$ cat src/rtl/mem_arb.sv
// mem_arb: round-robin arbiter sharing one single-port synchronous SRAM between
// the instruction-fetch port and the load/store data port, with one-deep response buffering per port.
`default_nettype none

module mem_arb #(
  parameter int AW  = 15,
  parameter int DW  = 32,
  parameter int PAW = 32
) (
  input  logic           clk,
  input  logic           rst_n,

  input  logic           if_req_vld,
  output logic           if_req_rdy,
  input  logic [PAW-1:0] if_req_pc,
  output logic           if_rsp_vld,
  input  logic           if_rsp_rdy,
  output logic [DW-1:0]  if_rsp_ir,

  input  logic           d_req_vld,
  output logic           d_req_rdy,
  input  logic           d_req_wen,
  input  logic [PAW-1:0] d_req_addr,
  input  logic [DW-1:0]  d_req_wdata,
  output logic           d_rsp_vld,
  input  logic           d_rsp_rdy,
  output logic [DW-1:0]  d_rsp_rdata,

  output logic [AW-1:0]  sram_addr,
  output logic           sram_wen,
  output logic [DW-1:0]  sram_wdata,
  input  logic [DW-1:0]  sram_rdata
);

  typedef enum logic [1:0] {
    ST_IDLE = 2'd0,
    ST_PEND = 2'd1,
    ST_HOLD = 2'd2
  } rsp_st_e;

  rsp_st_e       if_st_q;
  rsp_st_e       d_st_q;
  logic          last_d_q;
  logic          d_wr_q;
  logic [DW-1:0] if_hold_q;
  logic [DW-1:0] d_hold_q;

  logic if_elig;
  logic d_elig;
  logic if_gnt;
  logic d_gnt;

  // Byte-offset bits and bits above the SRAM range are intentionally dropped.
  logic unused_addr_bits;
  assign unused_addr_bits = ^{if_req_pc[1:0], if_req_pc[PAW-1:AW+2],
                              d_req_addr[1:0], d_req_addr[PAW-1:AW+2]};

  always_comb begin
    if_elig = if_req_vld && ((if_st_q == ST_IDLE) || if_rsp_rdy);
    d_elig  = d_req_vld  && ((d_st_q  == ST_IDLE) || d_rsp_rdy);
    if_gnt  = rst_n && if_elig && (!d_elig || last_d_q);
    d_gnt   = rst_n && d_elig  && (!if_elig || !last_d_q);
  end

  assign if_req_rdy = if_gnt;
  assign d_req_rdy  = d_gnt;

  always_comb begin
    sram_addr  = '0;
    sram_wen   = 1'b0;
    sram_wdata = '0;
    if (if_gnt) begin
      sram_addr = if_req_pc[AW+1:2];
    end else if (d_gnt) begin
      sram_addr  = d_req_addr[AW+1:2];
      sram_wen   = d_req_wen;
      sram_wdata = d_req_wdata;
    end
  end

  always_ff @(posedge clk or negedge rst_n) begin
    if (!rst_n) begin
      if_st_q   <= ST_IDLE;
      d_st_q    <= ST_IDLE;
      last_d_q  <= 1'b1;
      d_wr_q    <= 1'b0;
      if_hold_q <= '0;
      d_hold_q  <= '0;
    end else begin
      if (if_gnt) begin
        last_d_q <= 1'b0;
      end else if (d_gnt) begin
        last_d_q <= 1'b1;
      end

      case (if_st_q)
        ST_PEND: begin
          if (!if_rsp_rdy) begin
            if_st_q   <= ST_HOLD;
            if_hold_q <= sram_rdata;
          end else if (!if_gnt) begin
            if_st_q <= ST_IDLE;
          end
        end
        ST_HOLD: if (if_rsp_rdy && !if_gnt) if_st_q <= ST_IDLE;
        default: ;
      endcase
      // A grant always wins: it is only possible when the previous response leaves this cycle.
      if (if_gnt) if_st_q <= ST_PEND;

      case (d_st_q)
        ST_PEND: begin
          if (!d_rsp_rdy) begin
            d_st_q   <= ST_HOLD;
            d_hold_q <= sram_rdata;
          end else if (!d_gnt) begin
            d_st_q <= ST_IDLE;
          end
        end
        ST_HOLD: if (d_rsp_rdy && !d_gnt) d_st_q <= ST_IDLE;
        default: ;
      endcase
      if (d_gnt) begin
        d_st_q <= ST_PEND;
        d_wr_q <= d_req_wen;
      end
    end
  end

  always_comb begin
    if_rsp_vld = (if_st_q != ST_IDLE);
    if_rsp_ir  = '0;
    if (if_st_q == ST_PEND)      if_rsp_ir = sram_rdata;
    else if (if_st_q == ST_HOLD) if_rsp_ir = if_hold_q;

    d_rsp_vld   = (d_st_q != ST_IDLE);
    d_rsp_rdata = '0;
    if (!d_wr_q) begin
      if (d_st_q == ST_PEND)      d_rsp_rdata = sram_rdata;
      else if (d_st_q == ST_HOLD) d_rsp_rdata = d_hold_q;
    end
  end

endmodule

`default_nettype wire

$ cat config.mk
export PLATFORM = ihp-sg13g2
export DESIGN_NAME = mem_arb
export DESIGN_NICKNAME = d
export VERILOG_FILES = /design/src/rtl/mem_arb.sv
export SDC_FILE = /design/constraint.sdc
export NUM_CORES = 1
export LEC_CHECK = 0
export ABC_AREA = 0
export BUFFER_PORTS_ARGS = -buffer_cell sg13g2_buf_2
export CORE_ASPECT_RATIO = 1.4
export CORE_MARGIN = 24
export CORE_UTILIZATION = 50
export DETAILED_ROUTE_END_ITERATION = 12
export PLACE_DENSITY = 0.9
export SKIP_CTS_REPAIR_TIMING = 1
export SYNTH_ARGS = -nofsm -noshare
export SYNTH_HDL_FRONTEND = slang
export SYNTH_SLANG_ARGS = --single-unit
$ cat constraint.sdc
create_clock -name clk -period 2.5 [get_ports clk]
set_input_delay 0.625 -clock clk [delete_from_list [all_inputs] [get_ports clk]]
set_output_delay 0.625 -clock clk [all_outputs]
set_load 0.05 [all_outputs]
==> metrics.txt, run 1 <==
CTS clk-pin slew, worst paths ~0.03 ns; PD cells approximately 470 nW/µm²; max_cap viols 0; final number of setup-violating endpoints 0; pins over their fanout limit 1; Slew @ Worst Pin approximately 0.44 ns; share of cells above drive strength 1 36.44%; top post-synthesis cells by area dfrbpq_1 48%, mux2_1 17%, a22oi_1 9.8%; ANT nets after route 0; root buf cell buf_4; Crit path required time approximately 1.9 ns; Tap Count 0; Nets approximately 800; Slew HR roughly 83%; vias after detailed routing 4,012; I/O pin count between 200 and 300; Total GRT Usage about a tenth; vias per cell between 5 and 6; Netlist cell types 21; initial antenna violation count 0; vias in the first global route 4,051; CP max FO 8; CTS Buf Count 17; setup TNS 0 ns; clock skew slightly above 0.006 ns; Site Rows 36; FF+latch count, synth 70; top_reg_cell synth dfrbpq_1; total core area around 14,000 µm²; critical path endpoint category primary output; Hold/Removal Path Class flip-flop to flip-flop; Mapped Avg Cell Area approximately 17 µm²; area leader, netlist dfrbpq_1; drt first pass iters 5; Post-Syn Area between 7000 and 8000 µm²; DP HPWL between 15,000 and 20,000 µm; Post-Route WL between 20,000 and 25,000 µm; critical path class flip-flop to primary output; Achievable Freq about 430 MHz; DIE HEIGHT ~190 µm; Max VDD drop about 0.0072 V; port buffer count between 200 and 250; diode count 0; worst-case clock buffer depth 2; worst path arrival time 1.70 ns; Final Instance Area about 9600 µm²; Starting Density about half; RSZ-0062 raised after global routing false; Area Overhead vs Synth 34.45%; synth cell count leaders 70 x dfrbpq_1, 66 x mux2_1, 64 x a22oi_1; failing checks fanout limit; synth warn 1; outcome finished with violations; most frequent cell after synthesis dfrbpq_1; endpoints failing hold 0; maximum number of pins on one net before global-route repair 17; fin crit share 92.94%; die width about 150 µm; first-pass GRT wire length around 31,000 µm; CTS tree done; Worst Setup Start Kind flip-flop; Placed Area approximately 9100 µm²; DRC 0; register area share after synthesis around half; Tmin final ~2.3 ns; GP Congestion ~0.64; gr ovfl total 0; Die ar. 28,170 µm²; CTS sink count 70; Mapped Cells between 400 and 500; leak pwr 329.6 nW; Post-Syn Nets 549; CTS H-tree lvls 4; Synth top area share about half; Max Slew Vio Count 0; worst-skew pair later-pin latency roughly 0.34 ns; Iter 0 DRT Violations between 300 and 400; Tot Pwr around 4.5 mW; routed length per instance just over 30 µm
logic make-up (layout without fill, tap and decap cells):
kind of cell           Yosys count  after routing  synth area share, %
AOI/OAI and AO/OA               87             87                12.99
muxes                           66             66                16.82
buffers and inverters           78            339                8.436
and+or+nand+nor                113            113                13.58
DFF                             70             70                48.17
where the power goes:
group	switching [mW]	internal, mW	total [mW]
logic	0.800	0.536	1.34
clock network	0.308	0.494	0.803
registers	0.194	2.20	2.40
final timing paths:
path,end,cells past startpoint,start,slack (ns)
worst max-delay path,d_rsp_rdata[4],6,d_st_q[0]$_DFFE_PN0P_,0.18
worst min-delay path,d_hold_q[5]$_DFFE_PN0P_,1,d_hold_q[5]$_DFFE_PN0P_,0.32
worst max register to register,if_hold_q[14]$_DFFE_PN0P_,4,if_st_q[0]$_DFFE_PN0P_,0.99
worst min register to register,d_hold_q[5]$_DFFE_PN0P_,1,d_hold_q[5]$_DFFE_PN0P_,0.32
max in group asynchronous,d_hold_q[4]$_DFFE_PN0P_,5,rst_n,1.15
min in group asynchronous,last_d_q$_DFFE_PN1P_,1,rst_n,0.49
metal layers:
layer,part of all wire [%],routed length [µm],track usage [%]
Metal5,0,0,0
Metal2,51,10690,25.53
Metal4,4.6,956,0.3860
Metal3,44,9259,15.32
layout by cell type (no fill, tap or decap):
master and instances:
a21o_1 3, a21oi_1 17, a21oi_2 2, a22oi_1 64, and2_1 35, and3_1 2, buf_1 49, buf_2 226
buf_4 1, buf_8 16, dfrbpq_1 70, inv_1 47, mux2_1 66, nand2_1 5, nand2b_1 2, nand3_1 30
nor2_1 32, nor2_2 1, nor2b_1 4, o21ai_1 1, or2_1 2
metrics by stage:
stage	util, %	hold slack [ns]	std cells	setup slack, ns
6_report	69.80	0.3183	675	0.1766
5_1_grt	69.80	0.3314	675	0.07207
4_1_cts	69.80	0.3199	675	0.1551
3_5_place_dp	66.55	0.3104	648	0.2512
3_3_place_gp	66.55	0.3086	648	0.2761
2_1_floorplan	-	0.2994	414	0.3988
area by class of cell:
class                      count  area, µm²
multi-input combinational    266       3092
clock inverter                10      54.43
sequential                    70       3429
inverter                      37      201.4
timing repair buffer         275       2406
clock buffer                  17      391.9
fill                         661       4142
flip-flops by register name (all words and copies together) (netlist names):
register and flops:
d_wr_q 1, if_st_q 2, d_st_q 2, d_hold_q 32, if_hold_q 32, last_d_q 1
critical path, cell delays in order (launching register included):
cell,delay (ns)
dfrbpq_1,0.23
nor2b_1,0.37
buf_2,0.23
buf_2,0.16
a22oi_1,0.09
nor2_1,0.10
buf_2,0.18
No activity file was read; power rests on OpenSTA's default activity.
==> run 2, diff against run 1 <==
- clock period: 2.5 -> 2.9 ns (I/O delays scaled with it)
==> metrics.txt, run 2 (synthesized netlist as in run 1, its figures left out) <==
die width 148.9 µm (unchanged); CTS clk-pin slew, worst paths 0.03 ns (about the same); Metal4 GRT Util 0.1608% (-0.23 points); Fin Hold WS 0.3171 ns (-0.001197 ns); setup TNS 0 ns (unchanged); worst path arrival time 1.74 ns (+0.04 ns); Metal3 Use GR 15.55% (+0.23 points); GP Congestion 0.6409 (+0.30%); CP max FO 8 (unchanged); max_cap viols 0 (unchanged); most common cell after layout, fill and taps aside buf_2; RSZ-0062 raised after global routing false; total core area 13,720 µm² (unchanged); final number of setup-violating endpoints 0 (unchanged); PD cells 408.7 nW/µm² (-14%); Total GRT Usage 10.04% (about the same); first-pass GRT wire length 30,430 µm (-0.38%); CTS H-tree lvls 4 (unchanged); gr ovfl total 0 (unchanged); Max Slew Vio Count 0 (unchanged); Site Rows 36 (unchanged); CTS tree done; grt peak-use layer Metal2; vias in the first global route 4,086 (+0.86%); ANT nets after route 0 (unchanged); I/O pin count 251 (unchanged); Post-Route WL 20,580 µm (-1.6%); Slowest cell on crit path buf_1; Post-Layout Cell Count 672 (-0.44%); initial antenna violation count 0 (unchanged); vias after detailed routing 3,934 (-1.9%); CP Cell Sequence buf_2, inv_1, a21o_1, buf_1, buf_1, nand3_1, a21oi_1, buf_2; Metal3 wire length 9328 µm (+0.75%); Achievable Freq just over 400 MHz; Metal2 usage in global routing 25.45% (-0.080 points); worst-case clock buffer depth 2 (unchanged); Largest regs d_hold_q: 32 flops, if_hold_q: 32 flops; share of cells above drive strength 1 35.27% (-1.2 points); routed length per instance 30.63 µm (-1.1%); Slew HR 87.68% (+5.1 points); outcome finished with violations; most frequent cells in the layout 217 x buf_2, 70 x dfrbpq_1, 66 x mux2_1; pins over their fanout limit 1 (unchanged); Starting Density 51.92% (unchanged); Die ar. 28,170 µm² (unchanged); Max VDD drop 0.007257 V (+0.41%); Slew @ Worst Pin 0.3090 ns (-0.1279 ns); drt first pass iters 4 (-1); Metal4 wire length 789 µm (-17%); Worst Setup Start Kind primary input; Crit path required time 2.17 ns (+0.29 ns); Tmin final between 2 and 2.5 ns; Iter 0 DRT Violations 321 (-16%); CTS sink count 70 (unchanged); maximum number of pins on one net before global-route repair 17 (unchanged); WL Metal2 10,460 µm (-2.2%); CP max stage delay 0.20 ns (-0.17 ns); worst-skew pair later-pin latency 0.33 ns (about the same); DRC 0 (unchanged); diode count 0 (unchanged); critical path endpoint category primary output; endpoints failing hold 0 (unchanged); DP HPWL 17,140 µm (-1.3%); Area Overhead vs Synth 33.91%; Tap Count 0 (unchanged); leak pwr 333.2 nW (+1.1%); port buffer count 216 (unchanged); register area 3429 µm² (unchanged); failing checks fanout limit; vias per cell 5.854 (-1.5%); Fillers 659 (-0.30%); Multi-input gate area 3092 µm² (unchanged); root buf cell buf_4; clock skew 0.004171 ns (-0.001881 ns); Placed Cells 645 (-0.46%); CTS Buf Count 17 (unchanged); fin crit share between 80% and 90%; DIE HEIGHT 189.2 µm (unchanged); Hold/Removal Path Class flip-flop to flip-flop; Nets 799 (-0.37%); critical path class primary input to primary output
run 2: path summary, 6_finish.rpt:
path	start	to	slack [ns]	cells after the start
max	if_rsp_rdy	sram_addr[4]	0.44	8
max reg2reg	if_st_q[0]$_DFFE_PN0P_	if_hold_q[17]$_DFFE_PN0P_	1.40	5
min reg2reg	if_hold_q[2]$_DFFE_PN0P_	if_hold_q[2]$_DFFE_PN0P_	0.32	1
min	if_hold_q[2]$_DFFE_PN0P_	if_hold_q[2]$_DFFE_PN0P_	0.32	1
max in group asynchronous	rst_n	d_hold_q[20]$_DFFE_PN0P_	1.26	5
min in group asynchronous	rst_n	d_hold_q[30]$_DFFE_PN0P_	0.62	1
run 2: final cells by class:
type | count | area share, %
flip-flops and latches | 70 | 35.96
multi-input cells | 266 | 32.42
repair buffers | 272 | 24.83
clock buffers | 17 | 4.110
inverters | 37 | 2.112
clock inverters | 10 | 0.5708
run 2: per-layer routing:
metal	share of wire [%]	vias to the layer above
Metal5	0	-
Metal3	45	137
Metal1	-	2004
Metal2	51	1793
Metal4	3.8	0
run 2: stage by stage:
stage | utilization, % | worst slack, ns | power [mW] | cell area (µm²)
final | 69.52 | 0.4357 | 3.897 | 9536
after CTS | 69.52 | 0.4445 | 3.916 | 9536
after global placement | 66.27 | 0.4884 | 3.156 | 9090
after global routing | 69.52 | 0.3081 | 4.068 | 9536
after detailed placement | 66.27 | 0.4490 | 3.213 | 9090
after floorplan | - | 0.5988 | 2.837 | 7122
run 2: critical path: cells and delay by family:
| family | cells | cell delay (ns) |
|---|---|---|
| and+or+nand+nor | 1 | 0.12 |
| AOI/OAI and AO/OA | 2 | 0.24 |
| buffers and inverters | 5 | 0.67 |
run 2: report_power, final:
group | internal [mW] | total [mW] | switching (mW)
sequential | 1.90 | 2.06 | 0.163
combinational | 0.458 | 1.14 | 0.685
clock | 0.426 | 0.692 | 0.266
total | 2.78 | 3.90 | 1.11
